<file path="config.mk">
export PLATFORM = asap7
export DESIGN_NAME = shake_serial_tx_flat
export DESIGN_NICKNAME = d
export VERILOG_FILES = /design/src/rtl/shake_pkg.sv /design/src/rtl/shake_serial_tx_if.sv /design/src/rtl/shake_byte_serializer.sv /design/src/rtl/shake_serial_tx.sv /design/src/flat_wrapper.sv
export SDC_FILE = /design/constraint.sdc
export NUM_CORES = 1
export LEC_CHECK = 0
export ABC_AREA = 1
export BUFFER_PORTS_ARGS = -buffer_cell BUFx2_ASAP7_75t_R
export CAP_MARGIN = 10
export CORE_ASPECT_RATIO = 1.4
export CORE_MARGIN = 2
export CORE_UTILIZATION = 50
export CORNER = TC
export CTS_BUF_LIST = BUFx8_ASAP7_75t_R BUFx16f_ASAP7_75t_R
export DETAILED_ROUTE_END_ITERATION = 8
export MAX_ROUTING_LAYER = M5
export PLACE_DENSITY = 0.71
export SKIP_LAST_GASP = 1
export SLEW_MARGIN = 40
export SYNTH_ARGS = -nofsm -noshare
export SYNTH_HDL_FRONTEND = slang
export SYNTH_SLANG_ARGS = --single-unit
</file>
<file path="constraint.sdc">
# times in ps, capacitances in fF
create_clock -name clk -period 510 [get_ports clk]
set_clock_uncertainty 15 [all_clocks]
set_input_delay 102 -clock clk [delete_from_list [all_inputs] [get_ports clk]]
set_output_delay 102 -clock clk [all_outputs]
set_load 5 [all_outputs]
</file>
<file path="src/rtl/shake_pkg.sv">
// Shared SHAKE256 constants and the serial transmitter state encoding.
package shake_pkg;

  localparam int unsigned STATE_WIDTH     = 1600;
  localparam int unsigned RATE_WIDTH      = 1088;
  localparam int unsigned OUT_BITS        = 256;
  localparam int unsigned RATE_BYTES      = 136;
  localparam int unsigned CHUNKS_PER_BYTE = 4;

  typedef enum logic [3:0] {
    S_IDLE,
    S_START,
    S_SGAP,
    S_WAIT_BYTE,
    S_SEND,
    S_BGAP,
    S_EGAP,
    S_END,
    S_WAIT_DONE
  } tx_state_e;

endpackage

</file>
<file path="src/rtl/shake_serial_tx_if.sv">
// Host byte stream and SHAKE256 core serial-input signals for shake_serial_tx.
// SHAKE_TX_TIMEOUT_EN adds the sticky timeout flag.
interface shake_serial_tx_if #(
  parameter int unsigned CNT_W = 11
) ();

  logic             msg_start;
  logic             msg_empty;
  logic [7:0]       byte_in;
  logic             byte_valid;
  logic             byte_last;
  logic             byte_ready;
  logic             core_start;
  logic             core_enable;
  logic [1:0]       core_serial_in;
  logic             core_serial_end;
  logic             core_done;
  logic             busy;
  logic             msg_done;
  logic [CNT_W-1:0] byte_count;
  logic             overflow;
`ifdef SHAKE_TX_TIMEOUT_EN
  logic             timeout;
`endif

  modport master (
    input  msg_start, msg_empty, byte_in, byte_valid, byte_last, core_done,
    output byte_ready, core_start, core_enable, core_serial_in, core_serial_end,
    output busy, msg_done, byte_count, overflow
`ifdef SHAKE_TX_TIMEOUT_EN
    , output timeout
`endif
  );

  modport slave (
    output msg_start, msg_empty, byte_in, byte_valid, byte_last, core_done,
    input  byte_ready, core_start, core_enable, core_serial_in, core_serial_end,
    input  busy, msg_done, byte_count, overflow
`ifdef SHAKE_TX_TIMEOUT_EN
    , input timeout
`endif
  );

endinterface

</file>
<file path="src/rtl/shake_byte_serializer.sv">
// Splits a loaded byte into MSB-first 2-bit chunks; the chunk output is registered
// and returns to 0 once the last chunk has been consumed.
module shake_byte_serializer
  import shake_pkg::*;
(
  input  logic       clk,
  input  logic       reset,
  input  logic       i_load,
  input  logic [7:0] i_byte,
  input  logic       i_advance,
  output logic [1:0] o_chunk,
  output logic       o_chunk_done_c
);

  localparam int unsigned IDX_W = 2;
  localparam logic [IDX_W-1:0] LAST_IDX = IDX_W'(CHUNKS_PER_BYTE - 1);

  logic [7:0]       r_shift;
  logic [IDX_W-1:0] r_idx;
  logic [1:0]       r_chunk;

  always_ff @(posedge clk or negedge reset) begin
    if (!reset) begin
      r_shift <= '0;
      r_idx   <= '0;
      r_chunk <= '0;
    end else if (i_load) begin
      r_chunk <= i_byte[7:6];
      r_shift <= {i_byte[5:0], 2'b00};
      r_idx   <= '0;
    end else if (i_advance) begin
      if (r_idx == LAST_IDX) begin
        r_chunk <= '0;
      end else begin
        r_chunk <= r_shift[7:6];
        r_shift <= {r_shift[5:0], 2'b00};
        r_idx   <= IDX_W'(r_idx + 1'b1);
      end
    end
  end

  assign o_chunk        = r_chunk;
  assign o_chunk_done_c = (r_idx == LAST_IDX);

endmodule

</file>
<file path="src/rtl/shake_serial_tx.sv">
// Host-side framer for the SHAKE256 2-bit serial input: start, gaps, chunks, serial_end, done.
// Optional SHAKE_TX_TIMEOUT_EN bounds the wait for core done.
module shake_serial_tx
  import shake_pkg::*;
#(
  parameter int unsigned START_GAP = 2,
  parameter int unsigned BYTE_GAP  = 1,
  parameter int unsigned MAX_BYTES = RATE_BYTES,
  parameter int unsigned CNT_W     = 11
`ifdef SHAKE_TX_TIMEOUT_EN
  , parameter int unsigned DONE_TIMEOUT = 4096
`endif
) (
  input  logic              clk,
  input  logic              reset,
  shake_serial_tx_if.master bus
);

  localparam int unsigned GAP_W = 16;

  tx_state_e        r_state, w_next;
  logic [GAP_W-1:0] r_gap;
  logic             r_empty, r_last;
  logic [CNT_W-1:0] r_count;
  logic             r_overflow, r_byte_ready, r_core_start, r_core_enable;
  logic             r_core_end, r_busy, r_msg_done;
  logic             w_hs, w_full, w_load, w_advance, w_chunk_done, w_done_seen, w_tmo;
  logic [1:0]       w_chunk;

  assign w_hs        = bus.byte_valid & r_byte_ready;
  assign w_full      = (r_count >= CNT_W'(MAX_BYTES));
  // A done level still held from the previous message is only honoured from the second cycle
  assign w_done_seen = (r_gap != '0) && bus.core_done;

`ifdef SHAKE_TX_TIMEOUT_EN
  logic r_timeout;
  assign w_tmo       = (r_gap >= GAP_W'(DONE_TIMEOUT - 1));
  assign bus.timeout = r_timeout;
`else
  assign w_tmo = 1'b0;
`endif

  shake_byte_serializer u_ser (
    .clk            (clk),
    .reset          (reset),
    .i_load         (w_load),
    .i_byte         (bus.byte_in),
    .i_advance      (w_advance),
    .o_chunk        (w_chunk),
    .o_chunk_done_c (w_chunk_done)
  );

  always_ff @(posedge clk or negedge reset) begin
    if (!reset) r_state <= S_IDLE;
    else        r_state <= w_next;
  end

  always_comb begin
    w_next    = r_state;
    w_load    = 1'b0;
    w_advance = 1'b0;
    case (r_state)
      S_IDLE:      if (bus.msg_start) w_next = S_START;
      S_START:     if (START_GAP == 0) w_next = r_empty ? S_EGAP : S_WAIT_BYTE;
                   else                w_next = S_SGAP;
      S_SGAP:      if (r_gap == GAP_W'(START_GAP - 1)) w_next = r_empty ? S_EGAP : S_WAIT_BYTE;
      S_WAIT_BYTE: begin
        // Bytes past the rate limit are accepted and dropped so the source never stalls
        if (w_hs) begin
          if (w_full) begin
            if (bus.byte_last) w_next = S_EGAP;
          end else begin
            w_load = 1'b1;
            w_next = S_SEND;
          end
        end
      end
      S_SEND: begin
        w_advance = 1'b1;
        if (w_chunk_done) begin
          if (BYTE_GAP == 0) w_next = r_last ? S_EGAP : S_WAIT_BYTE;
          else               w_next = S_BGAP;
        end
      end
      S_BGAP:      if (r_gap == GAP_W'(BYTE_GAP - 1)) w_next = r_last ? S_EGAP : S_WAIT_BYTE;
      S_EGAP:      w_next = S_END;
      S_END:       w_next = S_WAIT_DONE;
      S_WAIT_DONE: if (w_done_seen || w_tmo) w_next = S_IDLE;
      default:     w_next = S_IDLE;
    endcase
  end

  // Outputs are registered decodes of the next state so they line up with the state register
  always_ff @(posedge clk or negedge reset) begin
    if (!reset) begin
      r_gap         <= '0;
      r_empty       <= 1'b0;
      r_last        <= 1'b0;
      r_count       <= '0;
      r_overflow    <= 1'b0;
      r_byte_ready  <= 1'b0;
      r_core_start  <= 1'b0;
      r_core_enable <= 1'b0;
      r_core_end    <= 1'b0;
      r_busy        <= 1'b0;
      r_msg_done    <= 1'b0;
`ifdef SHAKE_TX_TIMEOUT_EN
      r_timeout     <= 1'b0;
`endif
    end else begin
      if (w_next != r_state) r_gap <= '0;
      else if (r_gap != '1)  r_gap <= GAP_W'(r_gap + 1'b1);

      if (r_state == S_IDLE && bus.msg_start) begin
        r_empty    <= bus.msg_empty;
        r_count    <= '0;
        r_overflow <= 1'b0;
`ifdef SHAKE_TX_TIMEOUT_EN
        r_timeout  <= 1'b0;
`endif
      end
      if (w_load) begin
        r_last  <= bus.byte_last;
        r_count <= CNT_W'(r_count + 1'b1);
      end
      if (r_state == S_WAIT_BYTE && w_hs && w_full) r_overflow <= 1'b1;
`ifdef SHAKE_TX_TIMEOUT_EN
      if (r_state == S_WAIT_DONE && !w_done_seen && w_tmo) r_timeout <= 1'b1;
`endif

      r_byte_ready  <= (w_next == S_WAIT_BYTE);
      r_core_start  <= (w_next == S_START);
      r_core_enable <= (w_next == S_SEND);
      r_core_end    <= (w_next == S_END);
      r_busy        <= (w_next != S_IDLE);
      r_msg_done    <= (r_state == S_WAIT_DONE) && (w_next == S_IDLE);
    end
  end

  assign bus.byte_ready      = r_byte_ready;
  assign bus.core_start      = r_core_start;
  assign bus.core_enable     = r_core_enable;
  assign bus.core_serial_in  = w_chunk;
  assign bus.core_serial_end = r_core_end;
  assign bus.busy            = r_busy;
  assign bus.msg_done        = r_msg_done;
  assign bus.byte_count      = r_count;
  assign bus.overflow        = r_overflow;

endmodule
</file>
<file path="src/flat_wrapper.sv">
// flat-port wrapper written by rule: the top's interface ports become plain ports
module shake_serial_tx_flat import shake_pkg::*;
#(
  parameter int unsigned START_GAP = 2,
  parameter int unsigned BYTE_GAP  = 1,
  parameter int unsigned MAX_BYTES = RATE_BYTES,
  parameter int unsigned CNT_W     = 11

)
  (clk, reset, bus_msg_start, bus_msg_empty, bus_byte_in, bus_byte_valid, bus_byte_last, bus_core_done, bus_byte_ready, bus_core_start, bus_core_enable, bus_core_serial_in, bus_core_serial_end, bus_busy, bus_msg_done, bus_byte_count, bus_overflow);
  shake_serial_tx_if #(.CNT_W(CNT_W)) bus_i ();
  input  logic clk;
  input  logic reset;
  input wire logic [$bits(bus_i.msg_start)-1:0] bus_msg_start;
  input wire logic [$bits(bus_i.msg_empty)-1:0] bus_msg_empty;
  input wire logic [$bits(bus_i.byte_in)-1:0] bus_byte_in;
  input wire logic [$bits(bus_i.byte_valid)-1:0] bus_byte_valid;
  input wire logic [$bits(bus_i.byte_last)-1:0] bus_byte_last;
  input wire logic [$bits(bus_i.core_done)-1:0] bus_core_done;
  output wire logic [$bits(bus_i.byte_ready)-1:0] bus_byte_ready;
  output wire logic [$bits(bus_i.core_start)-1:0] bus_core_start;
  output wire logic [$bits(bus_i.core_enable)-1:0] bus_core_enable;
  output wire logic [$bits(bus_i.core_serial_in)-1:0] bus_core_serial_in;
  output wire logic [$bits(bus_i.core_serial_end)-1:0] bus_core_serial_end;
  output wire logic [$bits(bus_i.busy)-1:0] bus_busy;
  output wire logic [$bits(bus_i.msg_done)-1:0] bus_msg_done;
  output wire logic [$bits(bus_i.byte_count)-1:0] bus_byte_count;
  output wire logic [$bits(bus_i.overflow)-1:0] bus_overflow;
  assign bus_i.msg_start = bus_msg_start;
  assign bus_i.msg_empty = bus_msg_empty;
  assign bus_i.byte_in = bus_byte_in;
  assign bus_i.byte_valid = bus_byte_valid;
  assign bus_i.byte_last = bus_byte_last;
  assign bus_i.core_done = bus_core_done;
  assign bus_byte_ready = bus_i.byte_ready;
  assign bus_core_start = bus_i.core_start;
  assign bus_core_enable = bus_i.core_enable;
  assign bus_core_serial_in = bus_i.core_serial_in;
  assign bus_core_serial_end = bus_i.core_serial_end;
  assign bus_busy = bus_i.busy;
  assign bus_msg_done = bus_i.msg_done;
  assign bus_byte_count = bus_i.byte_count;
  assign bus_overflow = bus_i.overflow;
  shake_serial_tx #(.START_GAP(START_GAP), .BYTE_GAP(BYTE_GAP), .MAX_BYTES(MAX_BYTES), .CNT_W(CNT_W)) u_core (.clk(clk), .reset(reset), .bus(bus_i));
endmodule
</file>
==> results.sh, run 1 <==
export IMPL_status="complete, no violations"
export IMPL_hold_violations=0
export IMPL_synth_compound_area_share_pct=16.0
export IMPL_fmax_mhz=2480
export IMPL_hold_buffers=0
export IMPL_gp_congestion=0.607
export IMPL_route_m3_wl_um=405
export IMPL_cts_htree_levels=2
export IMPL_relSlewSlack_pct=63.8
export IMPL_cp_data_required_time_ps=526
export IMPL_avgViaCountPerCell=5.61
export IMPL_synth_ff_latch_count=47
export IMPL_portBuffers=31
export IMPL_clk_insertion_delay_late_ps=49
export IMPL_seq_area_frac_synth_pct=38.8
export IMPL_critical_path_top_delay_family="simple AND/OR/NAND/NOR gates"
export IMPL_criticalPathCategory="reg2reg"
export IMPL_rows=41
export IMPL_post_route_drc_count=0
export IMPL_dr_wl_m4_um=31
export IMPL_final_common_cell="INVx1"
export IMPL_setup_tns_ps=0
export IMPL_cts_resized=0
export IMPL_dieWidth_um=12.1
export IMPL_place_inst=493
export IMPL_setup_viol_count_final=0
export IMPL_syn_area_per_cell_um2=0.134
export IMPL_grt_start_max_net_pins=20
export IMPL_wl_per_cell_um=1.46
export IMPL_hpwlAfterDp_um=618
export IMPL_dieArea_um2=186
export IMPL_dieHeight_um=15.3
export IMPL_post_route_period_util_pct=79.1
export IMPL_cp_arrival_ps=420
export IMPL_synth_adder_area_share_pct=0
export IMPL_initial_core_util_pct=51.6
export IMPL_grt_use_total_pct=6.76
export IMPL_cts_buffer_depth=2
export IMPL_cts_buffers_inserted=5
export IMPL_crit_path_frequent_cell="AND3x1"
export IMPL_rsz0062_at_grt="false"
export IMPL_cap_violations=0
export IMPL_drtIter0Drc=63
export IMPL_hp_class="in2async"
export IMPL_drt_wl_total_um=732
export IMPL_antenna_cells=0
export IMPL_ant_nets=0
export IMPL_tritoncts="done"
export IMPL_crit_buf_inv=2
export IMPL_grt_overflow=0
export IMPL_placed_area_um2=51.5
export IMPL_vias=2813
export IMPL_first_global_vias=2749
export IMPL_m2_length_um=256
export IMPL_core_area_um2=89.1
export IMPL_clock_sinks=47
export IMPL_ir_drop_v=0.00451
export IMPL_yosys_area_share_simple_pct=33.3
export IMPL_fin_area_um2=52.7
export IMPL_synth_cell_types=32
export IMPL_final_cell_mix="INVx1, DFFASRHQNx1, TIEHIx1, NOR2x1, NAND2x1"
export IMPL_dr_max_layer_used="M5"
export IMPL_nets=433
export IMPL_synth_comb_area_leader="simple AND/OR/NAND/NOR gates"
export IMPL_cp_slowest_cell="DFFASRHQNx1"
export IMPL_syn_instance_count=344
export IMPL_start_kind="register"
export IMPL_hold_ws_ps=40.1
export IMPL_yosys_area_share_xor_xnor_pct=1.40
export IMPL_path_cells="NAND2x2, INVx3, AND3x1, AND2x2, INVx1, AND3x1, AO21x1, OA21x2"
export IMPL_drive_gt1_share_pct=22.9
export IMPL_end_kind="register"
export IMPL_finalNonFillerCells=501
export IMPL_report_final_slew_viol_count=0
export IMPL_p_leak_nw=36.1
export IMPL_fin_util_pct=59.1
export IMPL_syn_to_final_growth_pct=14.6
export IMPL_drt_pass1_iter_count=4
export IMPL_netlist_area_um2=46.0
export IMPL_root_buffer="BUFx8"
export IMPL_ios=35
export IMPL_slowest_delay_ps=95
export IMPL_nFillCells=528
export IMPL_grt_pass1_wl_mm=1.28
export IMPL_yosysWarnings=1
export IMPL_min_period_ps=404
export IMPL_power_density_nw_per_um2=9420
export IMPL_path_max_fanout=13
export IMPL_path_clk_slew_ps=17
export IMPL_worstMarginPinSlew_ps=116
export IMPL_cts_setup_buffers=0
through the flow:
step	total power [W]	setup slack (ps)
CTS	0.000502	106
floorplan	0.000412	142
global placement	0.000421	109
global route	0.000520	90.0
finish	0.000496	106
detailed placement	0.000424	106
cell usage after synthesis, drive strengths merged:
| master | count | area [um2] |
|---|---|---|
| OA21 | 3 | 0.306 |
| XOR2 | 1 | 0.160 |
| DFFASRHQN | 47 | 17.8 |
| OAI21 | 30 | 3.50 |
| TIEHI | 1 | 0.0437 |
| AO32 | 7 | 0.816 |
| AO21 | 14 | 1.22 |
| AO31 | 1 | 0.233 |
| BUF | 15 | 1.82 |
| XNOR2 | 3 | 0.481 |
| INV | 65 | 2.93 |
| NOR3 | 6 | 0.962 |
| OR2 | 1 | 0.0875 |
| OAI22 | 4 | 0.583 |
| OR3 | 2 | 0.175 |
| NOR2 | 61 | 6.33 |
| NAND2 | 47 | 4.69 |
| OR4 | 1 | 0.102 |
| AOI21 | 5 | 0.583 |
| TIELO | 1 | 0.0437 |
| AND2 | 12 | 1.05 |
| NAND3 | 5 | 0.933 |
| AND3 | 11 | 0.962 |
| AO22 | 1 | 0.131 |
where the power goes:
| group | internal [W] | total (W) | leakage (nW) | switching (W) |
|---|---|---|---|---|
| combinational | 0.0000917 | 0.000274 | 27.4 | 0.000183 |
| clock | 0.0000413 | 0.0000767 | 1.56 | 0.0000354 |
| sequential | 0.000114 | 0.000145 | 7.14 | 0.0000310 |
logic make-up (layout without fill, tap and decap cells):
kind of cell,count (synthesis),after routing
simple gates,146,146
buf+inv,80,107
compound gates,65,65
flops,47,47
xor+xnor,4,4
other cells,2,50
path summary, 6_finish.rpt:
kind / start / end / slack, ps / depth (start not counted)
hold / removal: reset / u_core.bus.byte_count[3] / 40 / 1
hold reg to reg: u_core.u_ser.r_shift[3] / u_core.u_ser.r_shift[3] / 41 / 1
max in group asynchronous: reset / u_core.r_state[0] / 374 / 2
setup reg to reg: u_core.r_state[2] / u_core.u_ser.o_chunk[1] / 106 / 8
setup / recovery: u_core.r_state[2] / u_core.u_ser.o_chunk[1] / 106 / 8
min in group clk: u_core.u_ser.r_shift[3] / u_core.u_ser.r_shift[3] / 41 / 1
routing by layer:
metal	vias to the layer above	global-route usage, %
M7	-	-
M6	0	-
M5	0	2.10
M4	28	1.23
M3	87	11.6
M2	1541	10.1
M1	1157	-
registers in the layout, indices dropped and copies added (netlist names), 2 cells and up:
name	flops
u_core.bus.byte_count	8
u_core.u_ser.r_idx	2
u_core.r_state	4
u_core.u_ser.r_shift	6
u_core.u_ser.o_chunk	2
u_core.r_gap	16
area by class of cell:
class | count | area [um2] | area share (%)
tap | 82 | 2.39 | 4.54
multi-input combinational | 215 | 23.3 | 44.3
inverter | 65 | 2.93 | 5.56
timing repair buffer | 34 | 2.84 | 5.40
clock inverter | 2 | 0.131 | 0.249
clock buffer | 6 | 1.05 | 1.99
tie | 50 | 2.19 | 4.15
sequential | 47 | 17.8 | 33.8
Note: power is estimated with default switching activity, not from simulation.
==> run 2: changes to the inputs <==
--- a/config.mk
+++ b/config.mk
@@ -15,7 +15,7 @@
 export CTS_BUF_LIST = BUFx8_ASAP7_75t_R BUFx16f_ASAP7_75t_R
 export DETAILED_ROUTE_END_ITERATION = 8
 export MAX_ROUTING_LAYER = M5
-export PLACE_DENSITY = 0.71
+export PLACE_DENSITY = 0.74
 export SKIP_LAST_GASP = 1
 export SLEW_MARGIN = 40
 export SYNTH_ARGS = -nofsm -noshare
==> constraint.sdc (replaced) <==
# times in ps, capacitances in fF
create_clock -name clk -period 370 [get_ports clk]
set_clock_uncertainty 15 [all_clocks]
set_input_delay 74 -clock clk [delete_from_list [all_inputs] [get_ports clk]]
set_output_delay 74 -clock clk [all_outputs]
set_load 5 [all_outputs]
==> results.sh, run 2 (synthesis results as in run 1) <==
export IMPL_status="complete, no violations"
export IMPL_tritoncts="done"
export IMPL_avgViaCountPerCell=5.59
export IMPL_initial_core_util_pct=51.6
export IMPL_post_route_drc_count=0
export IMPL_dieWidth_um=12.1
export IMPL_rsz0062_at_grt="true"
export IMPL_cts_buffer_depth=2
export IMPL_grt_use_total_pct=7.04
export IMPL_first_global_vias=2978
export IMPL_setup_viol_count_final=0
export IMPL_hpwlAfterDp_um=649
export IMPL_final_cell_mix="INVx1, DFFASRHQNx1, TIEHIx1, NOR2x1, NAND2x1"
export IMPL_antenna_cells=0
export IMPL_start_kind="register"
export IMPL_grt_pass1_wl_mm=1.34
export IMPL_slowest_delay_ps=95
export IMPL_ir_drop_v=0.00502
export IMPL_drive_gt1_share_pct=28.5
export IMPL_clock_sinks=47
export IMPL_ios=35
export IMPL_final_common_cell="INVx1"
export IMPL_hold_ws_ps=8.98
export IMPL_hold_buffers=0
export IMPL_min_period_ps=360
export IMPL_dieArea_um2=186
export IMPL_crit_cells=10
export IMPL_nets=466
export IMPL_nFillCells=508
export IMPL_core_area_um2=89.1
export IMPL_root_buffer="BUFx8"
export IMPL_portBuffers=31
export IMPL_cts_htree_levels=2
export IMPL_report_final_slew_viol_count=0
export IMPL_post_route_period_util_pct=97.4
export IMPL_vias=2984
export IMPL_grt_overflow=0
export IMPL_path_max_fanout=15
export IMPL_drtIter0Drc=60
export IMPL_drt_pass1_iter_count=4
export IMPL_cp_data_required_time_ps=398
export IMPL_criticalPathCategory="reg2reg"
export IMPL_relSlewSlack_pct=71.2
export IMPL_setup_tns_ps=0
export IMPL_cts_buffers_inserted=5
export IMPL_crit_buf_inv=1
export IMPL_hp_class="in2async"
export IMPL_path_clk_slew_ps=18
export IMPL_hold_violations=0
export IMPL_clk_insertion_delay_late_ps=49
export IMPL_cp_slowest_cell="DFFASRHQNx1"
export IMPL_multiInputGateArea_um2=23.3
export IMPL_fmax_mhz=2780
export IMPL_largest_reg_flops=16
export IMPL_dieHeight_um=15.3
export IMPL_drt_wl_total_um=777
export IMPL_regArea_um2=17.8
export IMPL_largest_register="u_core.r_gap"
export IMPL_cap_violations=0
export IMPL_p_leak_nw=42.7
export IMPL_rows=41
export IMPL_power_w=0.000725
export IMPL_ant_nets=0
export IMPL_cp_arrival_ps=388
export IMPL_critical_path_top_delay_family="simple AND/OR/NAND/NOR gates"
export IMPL_ff2ff_path_depth=10
export IMPL_worstMarginPinSlew_ps=92.2
export IMPL_path_cells="NOR3x1, NAND2x2, NOR3x1, AOI21x1, NAND2x2, NOR2x2, NOR2x2, OAI21x1, BUFx10, NOR2x1"
export IMPL_grt_start_max_net_pins=20
export IMPL_end_kind="register"
export IMPL_wl_per_cell_um=1.46
export IMPL_gp_congestion=0.618
export IMPL_syn_to_final_growth_pct=21.2
export IMPL_power_density_nw_per_um2=13000
-- run 2: cell count changes in the layout (fill, tap and decap cells not counted) --
cell,previous run,this run
BUFx3,1,33
BUFx10,0,1
INVx2,5,4
INVx3,2,1
BUFx12,1,2
BUFx12f,1,0
INVx4,0,1
INVx5,0,1
-- run 2: report_power, final --
part	leakage [nW]	internal, W	switching [W]
Combinational	33.9	0.000155	0.000271
Clock	1.66	0.0000582	0.0000525
Sequential	7.14	0.000157	0.0000304
Total	42.7	0.000371	0.000354
-- run 2: layout make-up --
type	instances	area share, %
tap	82	4.29
inverter	65	5.26
clock buffer	6	1.88
clock inverter	2	0.340
tie	50	3.93
sequential	47	32.0
multi-input combinational	215	41.9
timing repair buffer	67	10.4
-- run 2: metrics by stage --
stage | util (%) | instance area [um2] | std cells | worst slack (ps)
after global placement | 59.8 | 53.2 | 516 | 14.6
after detailed placement | 60.3 | 53.7 | 518 | 6.75
after floorplan | - | 48.1 | 392 | 1.99
after global routing | 62.5 | 55.7 | 534 | -5.94
final | 62.5 | 55.7 | 534 | 9.64
after CTS | 61.7 | 54.9 | 526 | 10.3
-- run 2: worst paths after layout --
kind | start | to | slack, ps
worst min-delay path | reset | u_core.bus.byte_count[3] | 9
max in group asynchronous | reset | u_core.r_gap[15] | 266
worst max-delay path | u_core.r_state[1] | u_core.r_gap[2] | 10
worst min register to register | u_core.u_ser.r_shift[2] | u_core.u_ser.r_shift[2] | 41
worst max register to register | u_core.r_state[1] | u_core.r_gap[2] | 10
min in group clk | bus_byte_in[0] | u_core.u_ser.r_shift[2] | 27
-- run 2: timing repair --
item,in CTS,in global routing
hold endpoints to repair,0,0
endpoints found under the setup margin,0,12
resized for setup,0,1
setup buffers,0,8
-- run 2: layer usage --
metal  track usage (%)  wire, um  up-vias
M1                   -         -     1223
M2                10.1       260     1628
M3                12.6       441       99
M4                1.14        37       34
M5                2.19        38        0
M6                   -         0        0
M7                   -         0        -
==> run 3: changes to the inputs <==
--- a/config.mk
+++ b/config.mk
@@ -15,9 +15,11 @@
 export CTS_BUF_LIST = BUFx8_ASAP7_75t_R BUFx16f_ASAP7_75t_R
 export DETAILED_ROUTE_END_ITERATION = 8
 export MAX_ROUTING_LAYER = M5
-export PLACE_DENSITY = 0.74
+export PLACE_DENSITY = 0.78
 export SKIP_LAST_GASP = 1
 export SLEW_MARGIN = 40
 export SYNTH_ARGS = -nofsm -noshare
 export SYNTH_HDL_FRONTEND = slang
+export SYNTH_HIERARCHICAL = 1
+export SYNTH_MINIMUM_KEEP_SIZE = 0
 export SYNTH_SLANG_ARGS = --single-unit
==> results.sh, run 3 <==
export IMPL_cp_slowest_cell="DFFASRHQNx1"
export IMPL_status="complete, no violations"
export IMPL_r2r_start="u_core/r_gap[0]"
export IMPL_hp_class="in2async"
export IMPL_criticalPathCategory="reg2reg"
export IMPL_worstSetupStartpoint="u_core/r_gap[0]"
export IMPL_syn_instance_count=339
export IMPL_cts_htree_levels=2
export IMPL_drtIter0Drc=28
export IMPL_start_kind="register"
export IMPL_setup_tns_ps=0
export IMPL_final_common_cell="INVx1"
export IMPL_cts_resized=0
export IMPL_vias=2898
export IMPL_cts_buffers_inserted=5
export IMPL_synth_largest_area_cell="DFFASRHQNx1"
export IMPL_grt_start_max_net_pins=27
export IMPL_power_w=0.000660
export IMPL_initial_core_util_pct=52.0
export IMPL_syn_to_final_growth_pct=17.4
export IMPL_first_global_vias=2900
export IMPL_fmax_mhz=2900
export IMPL_report_final_slew_viol_count=0
export IMPL_drt_pass1_iter_count=2
export IMPL_ff2ff_path_depth=10
export IMPL_synth_top_area_share_pct=38.2
export IMPL_path_cells="NOR2x2, NAND2x2, NOR3x2, NAND3x2, NOR3x2, NAND2x2, NOR2x2, NAND3x2, BUFx6f, AOI21x1"
export IMPL_ys_top_cells_by_count="INVx1, DFFASRHQNx1, NAND2x1"
export IMPL_grt_use_total_pct=6.61
export IMPL_ant_nets=0
export IMPL_cts_buffer_depth=2
export IMPL_post_route_drc_count=0
export IMPL_p_sw_w=0.000324
export IMPL_dieArea_um2=188
export IMPL_grt_pass1_wl_mm=1.30
export IMPL_wl_per_cell_um=1.48
export IMPL_timing_rr_end="u_core/r_gap[2]"
export IMPL_p_leak_nw=40.1
export IMPL_path_max_fanout=15
export IMPL_ys_dominant_reg_cell="DFFASRHQNx1"
export IMPL_power_frac_seq_pct=28.3
export IMPL_post_route_period_util_pct=93.1
export IMPL_cp_data_required_time_ps=398
export IMPL_drive_gt1_share_pct=25.5
export IMPL_critical_path_top_delay_family="simple AND/OR/NAND/NOR gates"
export IMPL_grt_overflow=0
export IMPL_multiInputGateArea_um2=24.5
export IMPL_crit_buf_inv=1
export IMPL_clock_sinks=47
export IMPL_slowest_delay_ps=88
export IMPL_reg2reg_slack_ps=26
export IMPL_rows=41
export IMPL_nFillCells=485
export IMPL_worstMarginPinSlew_ps=87.3
export IMPL_cts_setup_buffers=0
export IMPL_drt_wl_total_um=757
export IMPL_tritoncts="done"
export IMPL_netlist_area_um2=46.6
export IMPL_clkPwrFrac_pct=15.4
export IMPL_cp_arrival_ps=372
export IMPL_synth_area_top_cells="DFFASRHQNx1, NAND2x1, AOI21x1"
export IMPL_rsz0062_at_grt="false"
export IMPL_path_clk_slew_ps=18
export IMPL_gp_congestion=0.609
export IMPL_root_buffer="BUFx8"
export IMPL_yosysWarnings=34
export IMPL_switching_share_pct=49.2
export IMPL_crit_end="u_core/r_gap[2]"
export IMPL_avgViaCountPerCell=5.68
export IMPL_portBuffers=31
export IMPL_ys_async_sr_fraction_pct=100
export IMPL_dieWidth_um=12.2
export IMPL_end_kind="register"
export IMPL_nets=442
export IMPL_seq_area_frac_synth_pct=38.2
export IMPL_setup_viol_count_final=0
export IMPL_ios=35
export IMPL_p_int_w=0.000336
export IMPL_antenna_cells=0
export IMPL_cap_violations=0
export IMPL_relSlewSlack_pct=72.7
export IMPL_largest_reg_flops=16
export IMPL_dieHeight_um=15.4
export IMPL_hpwlAfterDp_um=630
export IMPL_largest_register="u_core/r_gap"
export IMPL_final_cell_mix="INVx1, DFFASRHQNx1, TIEHIx1, NAND2x1, NOR2x1"
export IMPL_core_area_um2=89.7
export IMPL_ir_drop_v=0.00327
export IMPL_comb_power_share_pct=56.3
export IMPL_hold_violations=0
export IMPL_clk_insertion_delay_late_ps=49
export IMPL_synth_ff_latch_count=47
export IMPL_power_density_nw_per_um2=12100
export IMPL_synth_cell_types=34
export IMPL_syn_area_per_cell_um2=0.138
export IMPL_hold_buffers=0
export IMPL_regArea_um2=17.8
export IMPL_min_period_ps=344
export IMPL_crit_cells=10
export IMPL_synth_most_common_cell="INVx1"
==> run 3: power groups by stage <==
| stage | Sequential, W | Combinational [W] | Clock, W |
|---|---|---|---|
| after floorplan | 0.000182 | 0.000324 | 0 |
| after global placement | 0.000189 | 0.000350 | 0 |
| after detailed placement | 0.000190 | 0.000355 | 0 |
| after CTS | 0.000187 | 0.000356 | 0.000104 |
| after global routing | 0.000188 | 0.000390 | 0.000109 |
| final | 0.000187 | 0.000371 | 0.000102 |
==> run 3: through the flow <==
step | setup slack, ps | cells | instance area [um2] | hold WS (ps) | util (%)
finish | 25.7 | 510 | 54.7 | 7.73 | 61.0
global route | 10.1 | 510 | 54.7 | 5.62 | 61.0
CTS | 8.41 | 508 | 54.4 | 7.24 | 60.7
detailed placement | 11.6 | 500 | 53.3 | 45.2 | 59.4
global placement | 15.9 | 498 | 52.8 | 44.5 | 58.9
floorplan | 31.8 | 386 | 48.7 | 37.8 | -
==> run 3: kinds of logic after synthesis <==
| logic type | share of synthesized area [%] |
|---|---|
| AO/OA/AOI/OAI | 19.5 |
| XOR/XNOR | 3.10 |
| buffers and inverters | 9.01 |
| flip-flops | 38.2 |
| other | 0.281 |
| AND/OR/NAND/NOR | 29.9 |
==> run 3: area by class of cell <==
type,instances,area share [%]
Clock inverter,3,0.453
Tap cell,82,4.37
Multi-Input combinational cell,220,44.7
Timing Repair Buffer,46,7.49
Tie cell,50,4.00
Clock buffer,5,1.60
Inverter,57,4.80
Sequential cell,47,32.6
==> run 3: how the worst min path moves through the flow <==
| stage | from | to | cells after the start |
|---|---|---|---|
| final | reset | u_core/u_ser/o_chunk[0] | 1 |
| after global routing | reset | u_core/u_ser/o_chunk[1] | 1 |
| after CTS | reset | u_core/u_ser/o_chunk[1] | 1 |
| after detailed placement | u_core/u_ser/r_shift[2] | u_core/u_ser/r_shift[2] | 1 |
| after global placement | u_core/u_ser/r_shift[2] | u_core/u_ser/r_shift[2] | 1 |
| after floorplan | reset | u_core/bus.busy | 0 |
==> run 3: metal layers <==
| metal | vias to the layer above | share of wire (%) | wire [um] | track usage [%] |
|---|---|---|---|---|
| M6 | 0 | 0 | 0 | - |
| M3 | 97 | 54 | 411 | 11.0 |
| M1 | 1186 | - | - | - |
| M7 | - | 0 | 0 | - |
| M5 | 0 | 4.4 | 33 | 2.05 |
| M2 | 1589 | 36 | 276 | 10.1 |
| M4 | 26 | 4.8 | 36 | 1.35 |
